<file path="config.mk">
export PLATFORM = ihp-sg13g2
export DESIGN_NAME = neuromorphic_axi_regfile
export DESIGN_NICKNAME = d
export VERILOG_FILES = /design/src/rtl/neuromorphic_axi_regfile.sv
export SDC_FILE = /design/constraint.sdc
export NUM_CORES = 1
export LEC_CHECK = 0
export ABC_CLOCK_PERIOD_IN_PS = 1490
export BUFFER_PORTS_ARGS = -buffer_cell sg13g2_buf_2
export CORE_MARGIN = 20
export CORE_UTILIZATION = 48
export DETAILED_ROUTE_END_ITERATION = 8
export PLACE_DENSITY = 0.79
export SLEW_MARGIN = 5
export SYNTH_ARGS = -nofsm -noshare
export SYNTH_HDL_FRONTEND = slang
export SYNTH_SLANG_ARGS = --single-unit
</file>
<file path="constraint.sdc">
create_clock -name S_AXI_ACLK -period 1.49 [get_ports S_AXI_ACLK]
set_clock_uncertainty 0.1 [all_clocks]
set_input_delay 0.298 -clock S_AXI_ACLK [delete_from_list [all_inputs] [get_ports S_AXI_ACLK]]
set_output_delay 0.298 -clock S_AXI_ACLK [all_outputs]
set_load 0.005 [all_outputs]
</file>
<file path="src/rtl/neuromorphic_axi_regfile.sv">
// AXI4-Lite slave register file: NUM_CTRL read/write control registers with byte strobes and
// write pulses, followed by NUM_STAT read-only status words sampled from stat_in.
module neuromorphic_axi_regfile #(
    parameter int          ADDR_W   = 12,
    parameter int          NUM_CTRL = 4,
    parameter int          NUM_STAT = 4,
    parameter logic [31:0] CTRL_RST = 32'h0000_0000
) (
    input  logic                  S_AXI_ACLK,
    input  logic                  S_AXI_ARESETN,
    input  logic [ADDR_W-1:0]     S_AXI_AWADDR,
    input  logic                  S_AXI_AWVALID,
    output logic                  S_AXI_AWREADY,
    input  logic [31:0]           S_AXI_WDATA,
    input  logic [3:0]            S_AXI_WSTRB,
    input  logic                  S_AXI_WVALID,
    output logic                  S_AXI_WREADY,
    output logic [1:0]            S_AXI_BRESP,
    output logic                  S_AXI_BVALID,
    input  logic                  S_AXI_BREADY,
    input  logic [ADDR_W-1:0]     S_AXI_ARADDR,
    input  logic                  S_AXI_ARVALID,
    output logic                  S_AXI_ARREADY,
    output logic [31:0]           S_AXI_RDATA,
    output logic [1:0]            S_AXI_RRESP,
    output logic                  S_AXI_RVALID,
    input  logic                  S_AXI_RREADY,
    output logic [NUM_CTRL*32-1:0] ctrl_out,
    output logic [NUM_CTRL-1:0]   ctrl_wr_pulse,
    input  logic [NUM_STAT*32-1:0] stat_in,
    output logic [NUM_STAT-1:0]   stat_rd_pulse
);
    localparam int               IDX_W    = ADDR_W - 2;
    localparam logic [IDX_W-1:0] CTRL_END = IDX_W'(NUM_CTRL);
    localparam logic [1:0]       RESP_OK  = 2'b00;
    localparam logic [1:0]       RESP_ERR = 2'b10;

    // Handshake: a beat transfers on the rising edge where VALID and READY are both high. The
    // master holds VALID and payload until then; BVALID/RVALID and their payload are held here
    // until the BREADY/RREADY edge.

    logic                    ready_en_q;
    logic                    aw_held_q, aw_held_d;
    logic [IDX_W-1:0]        aw_idx_q, aw_idx_d;
    logic                    w_held_q, w_held_d;
    logic [31:0]             w_data_q, w_data_d;
    logic [3:0]              w_strb_q, w_strb_d;
    logic                    bvalid_q, bvalid_d;
    logic [1:0]              bresp_q, bresp_d;
    logic                    rvalid_q, rvalid_d;
    logic [1:0]              rresp_q, rresp_d;
    logic [31:0]             rdata_q, rdata_d;
    logic [NUM_CTRL*32-1:0]  ctrl_q, ctrl_d;
    logic [NUM_CTRL-1:0]     wr_pulse_q, wr_pulse_d;
    logic [NUM_STAT-1:0]     rd_pulse_q, rd_pulse_d;

    logic                    aw_hs, w_hs, ar_hs, commit;
    logic [IDX_W-1:0]        wr_idx, rd_idx;
    logic [31:0]             wr_data;
    logic [3:0]              wr_strb;
    logic [3:0]              unused_addr_lsb;

    assign unused_addr_lsb = {S_AXI_AWADDR[1:0], S_AXI_ARADDR[1:0]};

    assign S_AXI_AWREADY = ready_en_q && !aw_held_q && !bvalid_q;
    assign S_AXI_WREADY  = ready_en_q && !w_held_q && !bvalid_q;
    assign S_AXI_ARREADY = ready_en_q && !rvalid_q;
    assign S_AXI_BVALID  = bvalid_q;
    assign S_AXI_BRESP   = bresp_q;
    assign S_AXI_RVALID  = rvalid_q;
    assign S_AXI_RRESP   = rresp_q;
    assign S_AXI_RDATA   = rdata_q;
    assign ctrl_out      = ctrl_q;
    assign ctrl_wr_pulse = wr_pulse_q;
    assign stat_rd_pulse = rd_pulse_q;

    assign aw_hs  = S_AXI_AWVALID && S_AXI_AWREADY;
    assign w_hs   = S_AXI_WVALID && S_AXI_WREADY;
    assign ar_hs  = S_AXI_ARVALID && S_AXI_ARREADY;
    // The second of AW/W to arrive commits on its own edge, taking the other from the hold regs.
    assign commit  = (aw_hs || aw_held_q) && (w_hs || w_held_q);
    assign wr_idx  = aw_held_q ? aw_idx_q : S_AXI_AWADDR[ADDR_W-1:2];
    assign wr_data = w_held_q ? w_data_q : S_AXI_WDATA;
    assign wr_strb = w_held_q ? w_strb_q : S_AXI_WSTRB;
    assign rd_idx  = S_AXI_ARADDR[ADDR_W-1:2];

    always_comb begin
        aw_held_d  = aw_held_q;
        aw_idx_d   = aw_idx_q;
        w_held_d   = w_held_q;
        w_data_d   = w_data_q;
        w_strb_d   = w_strb_q;
        bvalid_d   = bvalid_q;
        bresp_d    = bresp_q;
        ctrl_d     = ctrl_q;
        wr_pulse_d = '0;
        if (aw_hs) begin
            aw_held_d = 1'b1;
            aw_idx_d  = S_AXI_AWADDR[ADDR_W-1:2];
        end
        if (w_hs) begin
            w_held_d = 1'b1;
            w_data_d = S_AXI_WDATA;
            w_strb_d = S_AXI_WSTRB;
        end
        if (bvalid_q && S_AXI_BREADY) begin
            bvalid_d = 1'b0;
        end
        if (commit) begin
            aw_held_d = 1'b0;
            w_held_d  = 1'b0;
            bvalid_d  = 1'b1;
            bresp_d   = (wr_idx < CTRL_END) ? RESP_OK : RESP_ERR;
            for (int i = 0; i < NUM_CTRL; i++) begin
                if (wr_idx == IDX_W'(i)) begin
                    wr_pulse_d[i] = 1'b1;
                    for (int k = 0; k < 4; k++) begin
                        if (wr_strb[k]) ctrl_d[32*i+8*k +: 8] = wr_data[8*k +: 8];
                    end
                end
            end
        end
    end

    // Reads see ctrl_q before any same-edge write commit.
    always_comb begin
        rvalid_d   = rvalid_q;
        rresp_d    = rresp_q;
        rdata_d    = rdata_q;
        rd_pulse_d = '0;
        if (rvalid_q && S_AXI_RREADY) begin
            rvalid_d = 1'b0;
        end
        if (ar_hs) begin
            rvalid_d = 1'b1;
            rresp_d  = RESP_ERR;
            rdata_d  = '0;
            for (int i = 0; i < NUM_CTRL; i++) begin
                if (rd_idx == IDX_W'(i)) begin
                    rresp_d = RESP_OK;
                    rdata_d = ctrl_q[32*i +: 32];
                end
            end
            for (int j = 0; j < NUM_STAT; j++) begin
                if (rd_idx == IDX_W'(NUM_CTRL + j)) begin
                    rresp_d       = RESP_OK;
                    rdata_d       = stat_in[32*j +: 32];
                    rd_pulse_d[j] = 1'b1;
                end
            end
        end
    end

    always_ff @(posedge S_AXI_ACLK or negedge S_AXI_ARESETN) begin
        if (!S_AXI_ARESETN) begin
            ready_en_q <= 1'b0;
            aw_held_q  <= 1'b0;
            aw_idx_q   <= '0;
            w_held_q   <= 1'b0;
            w_data_q   <= '0;
            w_strb_q   <= '0;
            bvalid_q   <= 1'b0;
            bresp_q    <= RESP_OK;
            rvalid_q   <= 1'b0;
            rresp_q    <= RESP_OK;
            rdata_q    <= '0;
            ctrl_q     <= {NUM_CTRL{CTRL_RST}};
            wr_pulse_q <= '0;
            rd_pulse_q <= '0;
        end else begin
            ready_en_q <= 1'b1;
            aw_held_q  <= aw_held_d;
            aw_idx_q   <= aw_idx_d;
            w_held_q   <= w_held_d;
            w_data_q   <= w_data_d;
            w_strb_q   <= w_strb_d;
            bvalid_q   <= bvalid_d;
            bresp_q    <= bresp_d;
            rvalid_q   <= rvalid_d;
            rresp_q    <= rresp_d;
            rdata_q    <= rdata_d;
            ctrl_q     <= ctrl_d;
            wr_pulse_q <= wr_pulse_d;
            rd_pulse_q <= rd_pulse_d;
        end
    end
endmodule

</file>
<file path="ihp-sg13g2_excerpts/config.mk">
# From ihp-sg13g2/config.mk (excerpt)
# The design's config.mk overrides what is set with ?=.
export DONT_USE_CELLS += \
sg13g2_lgcp_1 \
sg13g2_sighold \
sg13g2_slgcp_1 \
sg13g2_dfrbp_2
export IO_PLACER_V ?= Metal2
export IO_PLACER_H ?= Metal3
export CORE_MARGIN ?= 17.5
export PLACE_DENSITY ?= 0.65
export MIN_ROUTING_LAYER    ?= Metal2
export MAX_ROUTING_LAYER    ?= Metal5
</file>
<file path="ihp-sg13g2_excerpts/tech.lef">
# From ihp-sg13g2/lef/sg13g2_tech.lef (excerpt)
LAYER Metal2
  TYPE ROUTING ;
  DIRECTION VERTICAL ;
  PITCH 0.48 ;
  WIDTH 0.20 ;
END Metal2
LAYER Metal3
  TYPE ROUTING ;
  DIRECTION HORIZONTAL ;
  PITCH 0.42 ;
  WIDTH 0.20 ;
END Metal3
LAYER Metal4
  TYPE ROUTING ;
  DIRECTION VERTICAL ;
  PITCH 0.48 ;
  WIDTH 0.20 ;
END Metal4
LAYER Metal5
  TYPE ROUTING ;
  DIRECTION HORIZONTAL ;
  PITCH 0.42 ;
  WIDTH 0.20 ;
END Metal5
# From ihp-sg13g2/lef/sg13g2_stdcell.lef (excerpt)
SITE CoreSite
  CLASS CORE ;
  SIZE 0.48 BY 3.78 ;
END CoreSite
</file>
<file path="ihp-sg13g2_excerpts/setRC.tcl">
# From ihp-sg13g2/setRC.tcl (excerpt)
# kohm/um and pF/um, for estimates until the routed wires are extracted.
set_layer_rc -layer Metal2 -resistance 2.53519E-03 -capacitance 1.69121E-04
set_layer_rc -layer Metal3 -resistance 1.54329E-03 -capacitance 1.82832E-04
set_layer_rc -layer Metal4 -resistance 6.31424E-04 -capacitance 1.66454E-04
set_layer_rc -layer Metal5 -resistance 6.84051E-04 -capacitance 8.57431E-05
set_wire_rc -signal -resistance 2.07259E-03 -capacitance 1.73072E-04
set_wire_rc -clock -resistance 2.48603E-03 -capacitance 1.44812E-04
</file>
<file path="ihp-sg13g2_excerpts/cells.lib">
/* Parts of the Liberty data used for synthesis and timing (excerpt, values as in the source).
   Cells: for some kinds of gate, the type with the most total area after synthesis of run 1. Some
   cells of the worst setup path after synthesis of run 1 are included. Some of that path's arcs
   have their delay table, in full. Of an arc's conditions, only those that set its delay on the
   path are kept. Everything else is left out. */
/* ihp-sg13g2/lib/sg13g2_stdcell_typ_1p20V_25C.lib */
library (sg13g2_stdcell_typ_1p20V_25C) {
  delay_model : table_lookup;
  capacitive_load_unit (1,pf);
  leakage_power_unit : "1pW";
  time_unit : "1ns";
  voltage_unit : "1V";
  nom_temperature : 25;
  nom_voltage : 1.2;
  operating_conditions (sg13g2_stdcell_typ_1p20V_25C) {
    process : 1;
    temperature : 25;
    voltage : 1.2;
  }
  lu_table_template (TIMING_DELAY_7x7ds1) {
    variable_1 : input_net_transition;
    variable_2 : total_output_net_capacitance;
  }
  cell (sg13g2_a22oi_1) {
    area : 10.8486;
    cell_leakage_power : 138.865;
    pin (Y) {
      direction : "output";
      function : "!((A1*A2)+(B1*B2))";
    }
    pin (A1) {
      direction : "input";
      capacitance : 0.00310361;
    }
    pin (A2) {
      direction : "input";
      capacitance : 0.00309569;
    }
    pin (B1) {
      direction : "input";
      capacitance : 0.00303787;
    }
    pin (B2) {
      direction : "input";
      capacitance : 0.00301539;
    }
  }
  cell (sg13g2_dfrbpq_1) {
    area : 48.9888;
    cell_leakage_power : 510.516;
    pin (Q) {
      direction : "output";
      function : "IQ";
    }
    pin (CLK) {
      direction : "input";
      capacitance : 0.00276968;
    }
    pin (D) {
      direction : "input";
      capacitance : 0.00141962;
    }
    pin (RESET_B) {
      direction : "input";
      capacitance : 0.00508666;
    }
    ff (IQ,IQN) {
      clear : "RESET_B'";
      clocked_on : "CLK";
      next_state : "D";
    }
  }
  cell (sg13g2_mux2_1) {
    area : 18.144;
    cell_leakage_power : 246.339;
    pin (X) {
      direction : "output";
      function : "(!S*A0)+(S*A1)";
    }
    pin (A0) {
      direction : "input";
      capacitance : 0.00278055;
    }
    pin (A1) {
      direction : "input";
      capacitance : 0.00288461;
    }
    pin (S) {
      direction : "input";
      capacitance : 0.00505031;
    }
  }
  cell (sg13g2_mux4_1) {
    area : 38.1024;
    pin (X) {
      direction : "output";
      function : "(A0*(!S0*!S1))+(A1*(S0*!S1))+(A2*(!S0*S1))+(A3*(S0*S1))";
      timing () {
        related_pin : "S0";
        timing_sense : negative_unate;
        timing_type : combinational;
        when : "(A2 * !A3 * S1)";
        cell_fall (TIMING_DELAY_7x7ds1) {
          index_1 ("0.0186, 0.0966, 0.174, 0.3294, 0.6408, 1.263, 2.5074");
          index_2 ("0.001, 0.0234, 0.039, 0.0648, 0.108, 0.18, 0.3");
          values ( \
            "0.194835, 0.275779, 0.316005, 0.376246, 0.473544, 0.633285, 0.898353", \
            "0.234428, 0.315231, 0.355565, 0.416041, 0.513167, 0.672991, 0.938279", \
            "0.259685, 0.3404, 0.380296, 0.440952, 0.538142, 0.697789, 0.963171", \
            "0.296848, 0.377372, 0.417106, 0.477745, 0.574825, 0.734406, 0.999884", \
            "0.352369, 0.433161, 0.472763, 0.533236, 0.630368, 0.789764, 1.05485", \
            "0.432988, 0.514317, 0.554269, 0.61458, 0.711835, 0.871289, 1.13639", \
            "0.545097, 0.628162, 0.66899, 0.729649, 0.827378, 0.987331, 1.25271" \
          );
        }
      }
    }
    pin (A0) {
      direction : "input";
      capacitance : 0.0027824;
    }
    pin (A1) {
      direction : "input";
      capacitance : 0.00275974;
    }
    pin (A2) {
      direction : "input";
      capacitance : 0.00278105;
    }
    pin (A3) {
      direction : "input";
      capacitance : 0.00284281;
    }
    pin (S0) {
      direction : "input";
      capacitance : 0.00824878;
    }
    pin (S1) {
      direction : "input";
      capacitance : 0.00501805;
    }
  }
  cell (sg13g2_nand2_1) {
    area : 7.2576;
    cell_leakage_power : 81.2456;
    pin (Y) {
      direction : "output";
      function : "!(A*B)";
    }
    pin (A) {
      direction : "input";
      capacitance : 0.00288593;
    }
    pin (B) {
      direction : "input";
      capacitance : 0.00297812;
    }
  }
  cell (sg13g2_o21ai_1) {
    area : 9.072;
    cell_leakage_power : 126.64;
    pin (Y) {
      direction : "output";
      function : "!((A1+A2)*B1)";
      timing () {
        related_pin : "A2";
        timing_sense : negative_unate;
        timing_type : combinational;
        cell_fall (TIMING_DELAY_7x7ds1) {
          index_1 ("0.0186, 0.0966, 0.174, 0.3294, 0.6408, 1.263, 2.5074");
          index_2 ("0.001, 0.0234, 0.039, 0.0648, 0.108, 0.18, 0.3");
          values ( \
            "0.0393224, 0.133673, 0.19786, 0.304057, 0.481726, 0.777599, 1.27088", \
            "0.0625656, 0.168741, 0.233757, 0.340186, 0.518086, 0.81456, 1.30742", \
            "0.0752713, 0.197652, 0.26575, 0.373535, 0.551716, 0.848064, 1.34173", \
            "0.0903018, 0.244209, 0.320506, 0.435625, 0.617644, 0.914489, 1.40805", \
            "0.105905, 0.314431, 0.408094, 0.540585, 0.739224, 1.04678, 1.54334", \
            "0.119384, 0.412472, 0.536391, 0.703169, 0.938571, 1.28172, 1.80436", \
            "0.127418, 0.532428, 0.707497, 0.935265, 1.23622, 1.65535, 2.25106" \
          );
        }
      }
    }
    pin (A1) {
      direction : "input";
      capacitance : 0.00337155;
    }
    pin (A2) {
      direction : "input";
      capacitance : 0.0033406;
    }
    pin (B1) {
      direction : "input";
      capacitance : 0.00320963;
    }
  }
}
</file>
Yosys cells after proc, flatten, opt, wreduce, memory -nomap -nowiden
Index checks and enable logic that the tools add are counted.
W data, S select, Z words.
{"block": "classes", "order_cmp": 1, "eq_ne": 10, "muxes": 38, "reduce_logical": 39}
{"op": "$mux W32", "count": 9}
{"op": "$reduce_and A3 Y1", "count": 16}
{"op": "$eq A10 B2 Y1 const B", "count": 4}
{"op": "$eq A10 B3 Y1 const B", "count": 4}
{"op": "$eq A10 B1 Y1 const B", "count": 2}
{"op": "$logic_not A10 Y1", "count": 2}
{"op": "$mux W2", "count": 9}
{"op": "$mux W1", "count": 16}
{"op": "$mux W4", "count": 3}
{"op": "$logic_and A1 B1 Y1", "count": 11}
{"op": "$lt A10 B3 Y1 const B", "count": 1}
{"op": "$mux W10", "count": 1}
{"op": "$reduce_bool A2 Y1", "count": 4}
{"op": "$logic_not A1 Y1", "count": 4}
{"op": "$logic_or A1 B1 Y1", "count": 2}
{"block": "totals", "regBits": 223, "input_bits": 195, "out_inout_bits": 177, "word_cells": 117}

Depth between registers and ports, before layout
Gate-level depths: netlist of run 1.
{"block": "logic_depth", "depth_word": 9, "mapped_depth": 9, "mapped_depth_nobuf": 5}

Worst setup path before layout of run 1
Ideal clock, no wire load.
{"block": "synth_path", "path_kind": "input to register", "startpoint": "in S_AXI_ARADDR[3]", "endpoint": "reg rdata_q[7] (netlist: S_AXI_RDATA[7])", "setup_time_ns": 0.124, "arrival_ns": 1.223, "path_slack_ns": 0.043, "path_stages": 6, "path_buffers": 3, "path_cell_list": "buf_2 -> buf_2 -> buf_2 -> mux4_1 -> a221oi_1 -> o21ai_1"}
{"block": "synth_via", "elab_chain_cells": 9}
{"element": "from (decl)", "line_no": "21", "rtl": "input logic [ADDR_W-1:0] S_AXI_ARADDR,"}
{"element": "$logic_not A10 Y1", "line_no": "139", "rtl": "if (rd_idx == IDX_W'(i)) begin"}
{"element": "$mux W32 (4 in a row)", "line_no": "139"}
{"element": "$mux W32 (3 in a row)", "line_no": "145", "rtl": "if (rd_idx == IDX_W'(NUM_CTRL + j)) begin"}
{"element": "$mux W32 (*)", "line_no": "145"}
{"element": "to (signal assigned)", "line_no": "181", "rtl": "rdata_q <= rdata_d;"}
{"element": "to (decl)", "line_no": "52", "rtl": "logic [31:0] rdata_q, rdata_d;"}
Every way passes the cells marked *; elsewhere a longest branch is shown, timed or not.
A chain may end at the register's enable or synchronous reset.

Worst setup path after layout of run 1
{"block": "layout_path", "startpoint": "reg bvalid_q (netlist: S_AXI_BVALID)", "endpoint": "reg w_data_q[24]"}
{"block": "layout_via", "elab_chain_cells": 3}
{"element": "from (decl)", "line_no": "48", "rtl": "logic bvalid_q, bvalid_d;"}
{"element": "from (signal assigned)", "line_no": "177", "rtl": "bvalid_q <= bvalid_d;"}
{"element": "$logic_not A1 Y1", "line_no": "66", "rtl": "assign S_AXI_WREADY = ready_en_q && !w_held_q && !bvalid_q;"}
{"element": "$logic_and A1 B1 Y1", "line_no": "66"}
{"element": "$logic_and A1 B1 Y1", "line_no": "78", "rtl": "assign w_hs = S_AXI_WVALID && S_AXI_WREADY;"}
{"element": "to (signal assigned)", "line_no": "175", "rtl": "w_data_q <= w_data_d;"}
{"element": "to (decl)", "line_no": "46", "rtl": "logic [31:0] w_data_q, w_data_d;"}
Every way passes these cells.

Use of the excerpt's cells after synthesis of run 1
{"cell_type": "dfrbpq_1", "count": 221, "area_um2": 10826.5}
{"cell_type": "mux2_1", "count": 259, "area_um2": 4699.3}
{"cell_type": "mux4_1", "count": 17, "area_um2": 647.7}
{"cell_type": "a22oi_1", "count": 57, "area_um2": 618.4}
{"cell_type": "o21ai_1", "count": 37, "area_um2": 335.7}
{"cell_type": "nand2_1", "count": 46, "area_um2": 333.8}
{"cell_type": "types not in the excerpt (25)", "count": 288, "area_um2": 2714.3}
{"cell_type": "total", "count": 925, "area_um2": 20175.8}

Worst setup path after synthesis of run 1, arc by arc
Ideal clock, no wire load.
{"block": "synth_path_start", "path_kind": "input to register", "port_arrival_ns": 0.2980}
{"cell_type": "buf_2", "arc": "A to X", "edges": "rise to rise", "input_transition_ns": 0.0000, "fanout": 8, "output_load_pF": 0.0235, "cell_delay_ns": 0.0815}
{"cell_type": "buf_2", "arc": "A to X", "edges": "rise to rise", "input_transition_ns": 0.0582, "fanout": 10, "output_load_pF": 0.0464, "cell_delay_ns": 0.1452}
{"cell_type": "buf_2", "arc": "A to X", "edges": "rise to rise", "input_transition_ns": 0.1036, "fanout": 10, "output_load_pF": 0.0936, "cell_delay_ns": 0.2325}
{"cell_type": "mux4_1", "arc": "S0 to X", "edges": "rise to fall", "input_transition_ns": 0.1987, "fanout": 1, "output_load_pF": 0.0029, "cell_delay_ns": 0.2726}
{"cell_type": "a221oi_1", "arc": "B1 to Y", "edges": "fall to rise", "input_transition_ns": 0.0408, "fanout": 1, "output_load_pF": 0.0035, "cell_delay_ns": 0.1258}
{"cell_type": "o21ai_1", "arc": "A2 to Y", "edges": "rise to fall", "input_transition_ns": 0.1150, "fanout": 1, "output_load_pF": 0.0014, "cell_delay_ns": 0.0677}
{"block": "synth_path_end", "arrival_ns": 1.2232, "t_required_ns": 1.2664, "path_slack_ns": 0.0433}

==> flow_summary.toml, run 1 <==
[pwr]
pwr_density_cell_nw_per_um2 = 625
vdd_ir_drop_max_uv = 8640
leakage_nw = 1140

[yosys]
average_cell_area_after_synthesis_um2 = 21.8
netlist_area_before_placement_um2 = 20200
synth_compound_gate_area_share_pct = 7.71
yosys_warnings = 1
synthesis.instances = 925
dominant_cells_by_area_after_synthesis = "sg13g2_dfrbpq_1 54%, sg13g2_mux2_1 23%, sg13g2_mux4_1 3.2%"
synth.distinct_cells = 31
synth_mux_area_share_pct = 26.5
synth_top_area_share_pct = 53.7
post_synth_and_or_nand_nor_area_fraction_pct = 7.65
synthesized_area_fraction_occupied_by_xor_and_xnor_cells_pct = 0
synth.ff_latch_count = 221
synth_comb_area_leader = "multiplexers"
post-synth-top-area-cell = "sg13g2_dfrbpq_1"
yosysSeqAreaShare_pct = 53.7

[clocking]
h-tree-depth = 2
ctsHoldBuffers = 0
cts_tree = "built"
num_clock_sinks = 221
cts_made_buffers = 33
clock_tree.root_cell = "sg13g2_buf_8"
cts_max_path_buffers = 3
clkLatencyLatePin_ps = 300
clkSlewWorstSetupHoldPaths_ps = 30

[min_path]
min-delay-start = "S_AXI_RREADY"
worstHoldEndpoint = "S_AXI_RVALID$_DFFE_PN0P_"
hp-class = "input port to flop"
worstHoldPathCells = 2

[final_layout]
finalNetCount = 1635
layout.cells.most_common = "sg13g2_buf_2"
flow.area_growth_from_synthesis_pct = 29.4
antenna_cells = 0
instances_no_fill = 1439
postLayoutCoreUtil_pct = 63.8
layout_common_cells = "405 x sg13g2_buf_2, 259 x sg13g2_mux2_1, 215 x sg13g2_dfrbpq_1"
drive_gt1_share_pct = 34.3

[place]
gpl.final_weighted_congestion = 0.622
detailed_place_hpwl_um = 47300
numPortBuffers = 365
post-place-cells = 1384

[floorplan]
dieArea_um2 = 60000
tap_cells = 0
coreArea_um2 = 41000
chipWidth_um = 245
io-pin-count = 372
placementRows = 53
floorplan.initialDensity_pct = 49.3
floorplan.die.height_um = 245

[drt]
drc = 0
detail_route.first_pass.iterations = 4
detail_route_antenna_nets = 0
via_per_inst = 6.51
first_iter_violations = 641
num_vias = 9370
metal3_length_um = 26000
route.metal4.wl_um = 1310
drt-wirelength-per-cell_um = 39.9
routed_wl_um = 57400
topRoutingLayerUsed = "Metal4"
sum_of_routed_wire_segments_on_metal2_um = 30000

[outcome]
result_of_the_run = "completed"

[global_route]
groute.usage.overall_pct = 12.1
grt_remaining_overflow = 0
grt_pass1_vias = 9695
grt_antenna_before_repair = 0
grt_first_pass_wirelength_um = 81000
grt_max_degree = 9

[worst_setup_path]
worst_ep_required_time_ps = 1570
critPathMaxStageDelay_ps = 190
crit_path_kind = "flop to flop"
reg2reg_depth = 8
endpoint_kind = "flop"
cp_top_family = "buffers and inverters"
crit_path_top_delay_cell = "sg13g2_buf_2"
cp.buffers_inverters = 4
timing.rr.end = "w_data_q[24]$_DFFE_PN0P_"
crit_path_cell_chain = "nand2b_1 > buf_1 > buf_1 > nor2_1 > nand2_1 > buf_2 > buf_2 > mux2_1"
critical_path.startpoint_type = "flop"
worst-path-max-fanout = 8
r2r-start = "S_AXI_BVALID$_DFFE_PN0P_"
setup.reg_to_reg.worst_slack_ps = 40
worst-endpoint-arrival_ps = 1530

[sta]
timing_worst_slew_pin_value_ps = 298
hold_violations = 0
period_needed_ps = 1450
slew-limit-headroom_pct = 88.1
grt_setup_unrepaired = "yes"
fmax_ghz = 0.688
finalCritPeriodShare_pct = 97.5
number_of_max_fanout_violations_in_the_final_report = 0
final-setup-viol-count = 0
maxSlewViolCount = 0
setup_tns_ps = 0

[job]
cap_violations = 0
-- how the worst max path moves through the flow --
stage	startpoint	to	slack, ps	cells past startpoint
detailed placement	S_AXI_WVALID	ctrl_out[112]$_DFFE_PN0P_	-110	7
global route	w_held_q$_DFFE_PN0P_	ctrl_out[13]$_DFFE_PN0P_	-30	7
floorplan	S_AXI_ARADDR[3]	S_AXI_RDATA[7]$_DFFE_PN0P_	40	6
global placement	S_AXI_WVALID	ctrl_out[53]$_DFFE_PN0P_	-50	7
CTS	aw_held_q$_DFFE_PN0P_	ctrl_out[112]$_DFFE_PN0P_	10	7
finish	S_AXI_BVALID$_DFFE_PN0P_	w_data_q[24]$_DFFE_PN0P_	40	8
-- cells by family (layout without fill, tap and decap cells) --
family	after synthesis	after routing
AO/OA/AOI/OAI	147	147
AND/OR/NAND/NOR	176	176
flip-flops	221	221
multiplexers	276	276
other	2	3
buffers and inverters	103	616
-- power breakdown --
group / switching, mW / internal [mW] / total, mW
Clock: 1.65 / 3.01 / 4.66
Combinational: 1.03 / 1.21 / 2.25
Sequential: 0.316 / 9.09 / 9.41
Total: 3.00 / 13.3 / 16.3
-- final cells by class --
type / count / area [um2]
repair buffers: 558 / 5250
clock buffers: 34 / 1410
inverters: 24 / 132
multi-input cells: 599 / 8470
fillers: 1970 / 14800
flip-flops and latches: 221 / 10800
tie cells: 3 / 21.8
-- per-stage QoR --
stage               hold slack [ps]  total power [mW]  setup WS [ps]  cell area, um2
finish                         41.7              16.3           37.4           26100
global route                   29.5              16.8          -32.6           26100
CTS                            23.5              16.2           12.2           25900
detailed placement              176              11.6           -108           24500
global placement                172              11.5          -46.9           24500
floorplan                       170              10.7           43.3           20200
-- cells in the mapped netlist --
cell type / instances
sg13g2_mux2_1: 259
sg13g2_dfrbpq_1: 221
sg13g2_a22oi_1: 57
sg13g2_nand2_1: 46
sg13g2_buf_1: 37
sg13g2_o21ai_1: 37
sg13g2_nor2_1: 32
sg13g2_a21oi_1: 30
sg13g2_and2_1: 27
sg13g2_nand3_1: 27
sg13g2_buf_2: 26
sg13g2_inv_1: 23
sg13g2_a221oi_1: 21
sg13g2_mux4_1: 17
sg13g2_buf_4: 14
sg13g2_nor3_1: 12
sg13g2_nand2b_1: 9
sg13g2_nor2b_1: 6
sg13g2_nor4_1: 4
sg13g2_nor4_2: 4
sg13g2_a21o_1: 2
sg13g2_buf_8: 2
sg13g2_nand3b_1: 2
sg13g2_nand4_1: 2
sg13g2_nor2b_2: 2
sg13g2_and4_1: 1
sg13g2_inv_2: 1
sg13g2_nor3_2: 1
sg13g2_or2_1: 1
sg13g2_tiehi: 1
sg13g2_tielo: 1
-- what timing repair did --
item | CTS | global route
pin swaps | 1 | 10
resized for setup | 0 | 16
setup endpoints to repair | 113 | 151
setup buffers | 2 | 19
-- routing by layer --
| metal | track usage [%] | up-vias |
|---|---|---|
| Metal5 | 0 | - |
| Metal4 | 0 | 0 |
| Metal3 | 19.7 | 244 |
| Metal2 | 29.8 | 4532 |
| Metal1 | - | 4594 |
-- flip-flops by register name (all words and copies together), names as in the netlist --
signal	cells
w_data_q	32
w_held_q	1
S_AXI_RRESP	1
S_AXI_BVALID	1
ctrl_out	128
aw_idx_q	10
stat_rd_pulse	4
S_AXI_BRESP	1
ctrl_wr_pulse	4
aw_held_q	1
S_AXI_RVALID	1
w_strb_q	4
S_AXI_RDATA	32
ready_en_q	1
No activity file was read; power rests on OpenSTA's default activity.
==> run 2: changes to the inputs <==
CORE_MARGIN = 18   (was 20)
REMOVE_ABC_BUFFERS = 1   (was not set)
==> run 2 against run 1 <==
Net effect: die area decreased by 3.2%; maximum frequency fell by 1.6%; cell area is 1.1% higher; clock power hardly changed; count of clock-buffer cells in the layout unchanged; highest routed layer unchanged; sequential cell count did not move; register-to-register slack worse by 20 ps; largest power group unchanged.
==> flow_summary.toml, run 2 (synthesized netlist as in run 1, its figures left out) <==
[drt]
metal3_length_um = 25300
route.metal4.wl_um = 2410
drc = 0
detail_route_antenna_nets = 0
num_vias = 9391
via_per_inst = 6.52
sum_of_routed_wire_segments_on_metal2_um = 29200
drt-wirelength-per-cell_um = 39.5
detail_route.first_pass.iterations = 5
first_iter_violations = 833
routed_wl_um = 56900

[worst_setup_path]
crit_end = "ctrl_out[9]$_DFFE_PN0P_"
critical_path.startpoint_type = "flop"
worst-endpoint-arrival_ps = 1560
setup.reg_to_reg.worst_slack_ps = 10
worst-path-max-fanout = 8
timing.rr.end = "ctrl_out[9]$_DFFE_PN0P_"
crit_path_kind = "flop to flop"
r2r-start = "S_AXI_BVALID$_DFFE_PN0P_"
worst_ep_required_time_ps = 1580
crit_start = "S_AXI_BVALID$_DFFE_PN0P_"
endpoint_kind = "flop"
reg2reg_depth = 7

[final_layout]
fillerInstances = 1979
antenna_cells = 0
largest_register_ff_count = 128
drive_gt1_share_pct = 36.7
finalNetCount = 1636
postLayoutCoreUtil_pct = 63.3
layout_common_cells = "422 x sg13g2_buf_2, 259 x sg13g2_mux2_1, 217 x sg13g2_dfrbpq_1"
flow.area_growth_from_synthesis_pct = 30.9
layout.cells.most_common = "sg13g2_buf_2"

[clocking]
ctsHoldBuffers = 0
h-tree-depth = 2
clkSlewWorstSetupHoldPaths_ps = 30
clkLatencyLatePin_ps = 300
clock_tree.root_cell = "sg13g2_buf_8"
num_clock_sinks = 221
cts_max_path_buffers = 3
cts_made_buffers = 33
cts_tree = "built"

[sta]
final-setup-viol-count = 0
number_of_max_fanout_violations_in_the_final_report = 0
timing_worst_slew_pin_value_ps = 310
slew-limit-headroom_pct = 87.6
finalCritPeriodShare_pct = 99.1
grt_setup_unrepaired = "yes"
maxSlewViolCount = 0
fmax_ghz = 0.677
hold_violations = 0
holdWs_ps = 46.5
period_needed_ps = 1480

[global_route]
grt_antenna_before_repair = 0
grt_first_pass_wirelength_um = 80600
globalRoutemetal3Util_pct = 19.7
grt_pass1_vias = 9752
grt_use_metal2_pct = 31.0
groute.usage.overall_pct = 12.5
grt-busiest-layer = "Metal2"
grt_use_metal4_pct = 0.393
grt_remaining_overflow = 0
grt_max_degree = 9

[min_path]
worstHoldPathCells = 2
hp-class = "input port to flop"

[place]
detailed_place_hpwl_um = 45600
numPortBuffers = 365
gpl.final_weighted_congestion = 0.588

[pwr]
vdd_ir_drop_max_uv = 9940
leakage_nw = 1180
pwr_density_cell_nw_per_um2 = 623
post_layout_total_power_mw = 16.4

[floorplan]
tap_cells = 0
floorplan.die.height_um = 241
io-pin-count = 372
dieArea_um2 = 58100
coreArea_um2 = 41700
placementRows = 54
floorplan.initialDensity_pct = 48.3
chipWidth_um = 241

[outcome]
result_of_the_run = "completed"

[job]
cap_violations = 0
[run 2: layer usage]
| metal | part of all wire (%) | up-vias |
|---|---|---|
| Metal5 | 0 | - |
| Metal4 | 4.2 | 0 |
| Metal3 | 44 | 335 |
| Metal2 | 51 | 4457 |
| Metal1 | - | 4599 |
[run 2: worst max-delay path, stage by stage, from the launching register on]
cell             delay (ps)
sg13g2_dfrbpq_2         180
sg13g2_nand2b_1          90
sg13g2_a221oi_1         220
sg13g2_buf_2            150
sg13g2_nor2b_2          190
sg13g2_nand3_1          160
sg13g2_buf_8            140
sg13g2_mux2_1           140
[run 2: timing repair]
item / CTS / global route
resized for setup: 7 / 13
pin swaps: 2 / 11
setup endpoints to repair: 84 / 162
hold endpoints to repair: 0 / 0
setup buffers: 8 / 10
[run 2: power by group]
group,switching [mW],internal (mW)
sequential,0.308,9.09
clock,1.68,3.01
combinational,1.07,1.28
[run 2: stage by stage]
step,setup TNS (ps),setup slack [ps],instance area [um2],instances
floorplan,-94010,-666,19400,847
global placement,-5730,-91.4,24800,1390
detailed placement,-9200,-125,24800,1390
CTS,-18.1,-9.49,26300,1432
global route,-2430,-74.8,26400,1440
finish,0,13.9,26400,1440
[run 2: layout make-up]
cell class,instances,area (um2),area share (%)
Timing Repair Buffer,559,5540,21.0
Inverter,24,132,0.501
Sequential cell,221,10800,41.0
Multi-Input combinational cell,599,8480,32.1
Clock buffer,34,1410,5.34
Tie cell,3,21.8,0.0824
[run 2: how the worst min path moves through the flow]
stage | slack, ps | endpoint | start
3_5_place_dp | 180 | S_AXI_RDATA[26]$_DFFE_PN0P_ | S_AXI_RDATA[26]$_DFFE_PN0P_
4_1_cts | 20 | S_AXI_RVALID$_DFFE_PN0P_ | S_AXI_RREADY
2_1_floorplan | 170 | S_AXI_RDATA[6]$_DFFE_PN0P_ | S_AXI_RDATA[6]$_DFFE_PN0P_
3_3_place_gp | 170 | S_AXI_RDATA[24]$_DFFE_PN0P_ | S_AXI_RDATA[24]$_DFFE_PN0P_
6_report | 50 | S_AXI_RVALID$_DFFE_PN0P_ | S_AXI_RREADY
5_1_grt | 20 | S_AXI_RVALID$_DFFE_PN0P_ | S_AXI_RREADY
==> run 3: changes to the inputs <==
CELL_PAD_IN_SITES_DETAIL_PLACEMENT = 1   (was not set)
CELL_PAD_IN_SITES_GLOBAL_PLACEMENT = 2   (was not set)
CORE_UTILIZATION = 32   (was 48)
PLACE_DENSITY = not set   (was 0.79)
PLACE_DENSITY_LB_ADDON = 0.1   (was not set)
==> run 3 against run 2 <==
Net effect: via count is 4.9% lower; sequential cell count stayed put; wire length is 12% higher; critical path type unchanged.
==> flow_summary.toml, run 3 (synthesized netlist as in run 1, its figures left out) <==
[final_layout]
instances_no_fill = 1450
flow.area_growth_from_synthesis_pct = 31.8
layout.cells.most_common = "sg13g2_buf_2"
layout_common_cells = "403 x sg13g2_buf_2, 259 x sg13g2_mux2_1, 218 x sg13g2_dfrbpq_1"
fillerInstances = 4097
postLayoutCoreUtil_pct = 42.6
total_area_of_multi_input_combinational_cells_um2 = 8490
drive_gt1_share_pct = 36.3
finalNetCount = 1646
ff_latch_area_um2 = 10800
finish.instance_area_um2 = 26600
antenna_cells = 0
largest_register_ff_count = 128

[pwr]
leakage_nw = 2340
vdd_ir_drop_max_uv = 6520
pwr_density_cell_nw_per_um2 = 619

[worst_setup_path]
crit_path_cell_chain = "nand2b_2 > a221oi_1 > buf_2 > nor2b_2 > nand3_1 > buf_8 > mux2_1"
crit_path_kind = "flop to flop"
reg2reg_depth = 7
worst-path-max-fanout = 8
cp.depth = 7
critical_path.startpoint_type = "flop"
worst-endpoint-arrival_ps = 1540
cp_top_family = "simple AND/OR/NAND/NOR gates"
endpoint_kind = "flop"
crit_path_top_delay_cell = "sg13g2_nor2b_2"
worst_ep_required_time_ps = 1580
cp.buffers_inverters = 2
critPathMaxStageDelay_ps = 210

[clocking]
ctsHoldBuffers = 0
clock_tree.root_cell = "sg13g2_buf_8"
h-tree-depth = 2
num_clock_sinks = 221
cts_made_buffers = 33
clkSlewWorstSetupHoldPaths_ps = 30
cts_tree = "built"
clkLatencyLatePin_ps = 300
cts_max_path_buffers = 3

[global_route]
grt_antenna_before_repair = 0
grt_remaining_overflow = 0
grt_use_metal2_pct = 23.1
grt-busiest-layer = "Metal2"
groute.usage.overall_pct = 9.79
globalRoutemetal3Util_pct = 16.6
grt_use_metal4_pct = 0
grt_max_degree = 9
grt_first_pass_wirelength_um = 88100
grt_pass1_vias = 10100

[drt]
num_vias = 8931
via_per_inst = 6.16
drc = 0
routed_wl_um = 63700
detail_route_antenna_nets = 0
first_iter_violations = 335
detail_route.first_pass.iterations = 4
drt-wirelength-per-cell_um = 43.9

[sta]
final-setup-viol-count = 0
setup_tns_ps = 0
maxSlewViolCount = 0
final_critical_path_setup_slack_ps = 35.7
timing_worst_slew_pin_value_ps = 273
finalCritPeriodShare_pct = 97.6
period_needed_ps = 1450
grt_setup_unrepaired = "yes"
slew-limit-headroom_pct = 89.1
number_of_max_fanout_violations_in_the_final_report = 0
fmax_ghz = 0.688
hold_violations = 0

[place]
post-place-cells = 1410
gpl.final_weighted_congestion = 0.547
place_ws_ps = -180
detailed_place_hpwl_um = 52200
place_area_um2 = 25100
numPortBuffers = 365

[floorplan]
chipWidth_um = 287
io-pin-count = 372
placementRows = 66
coreArea_um2 = 62500
tap_cells = 0
dieArea_um2 = 82400
floorplan.initialDensity_pct = 32.3
floorplan.die.height_um = 287

[min_path]
hp-class = "input port to flop"
worstHoldPathCells = 2

[outcome]
result_of_the_run = "completed"

[job]
cap_violations = 0
[run 3: cell count changes in the layout (fill, tap and decap cells not counted), sizes merged]
cell,change
buf,+10
[run 3: stage by stage]
step	power (mW)	hold slack, ps
after floorplan	10.7	170
after global placement	11.7	173
after detailed placement	11.8	178
after CTS	16.5	3.95
after global routing	17.0	31.1
final	16.5	55.7
[run 3: worst paths after layout]
check | from | to | slack (ps)
worst max-delay path | S_AXI_BVALID$_DFFE_PN0P_ | ctrl_out[9]$_DFFE_PN0P_ | 40
worst min-delay path | S_AXI_RREADY | S_AXI_RVALID$_DFFE_PN0P_ | 60
worst max register to register | S_AXI_BVALID$_DFFE_PN0P_ | ctrl_out[9]$_DFFE_PN0P_ | 40
worst min register to register | S_AXI_RDATA[30]$_DFFE_PN0P_ | S_AXI_RDATA[30]$_DFFE_PN0P_ | 180
max in group asynchronous | S_AXI_ARESETN | w_data_q[5]$_DFFE_PN0P_ | 690
min in group asynchronous | S_AXI_ARESETN | w_strb_q[2]$_DFFE_PN0P_ | 190
[run 3: repair_timing]
item,in CTS,in global routing
endpoints found under the hold margin,0,0
setup buffers,1,5
pin swaps,1,7
resized for setup,3,12
endpoints found under the setup margin,62,134
[run 3: layer usage]
metal	vias up	routed length [um]
Metal1	4634	-
Metal2	4250	33500
Metal3	47	29900
Metal4	0	316
Metal5	-	0
[run 3: cell type report]
class                      instances  area share [%]
sequential                       221            40.7
timing repair buffer             569            21.5
inverter                          24           0.498
multi-input combinational        599            31.9
clock buffer                      34            5.31
tie                                3          0.0818
[run 3: power breakdown]
group	switching [mW]	internal [mW]
logic	1.05	1.26
clock network	1.73	3.01
registers	0.309	9.09
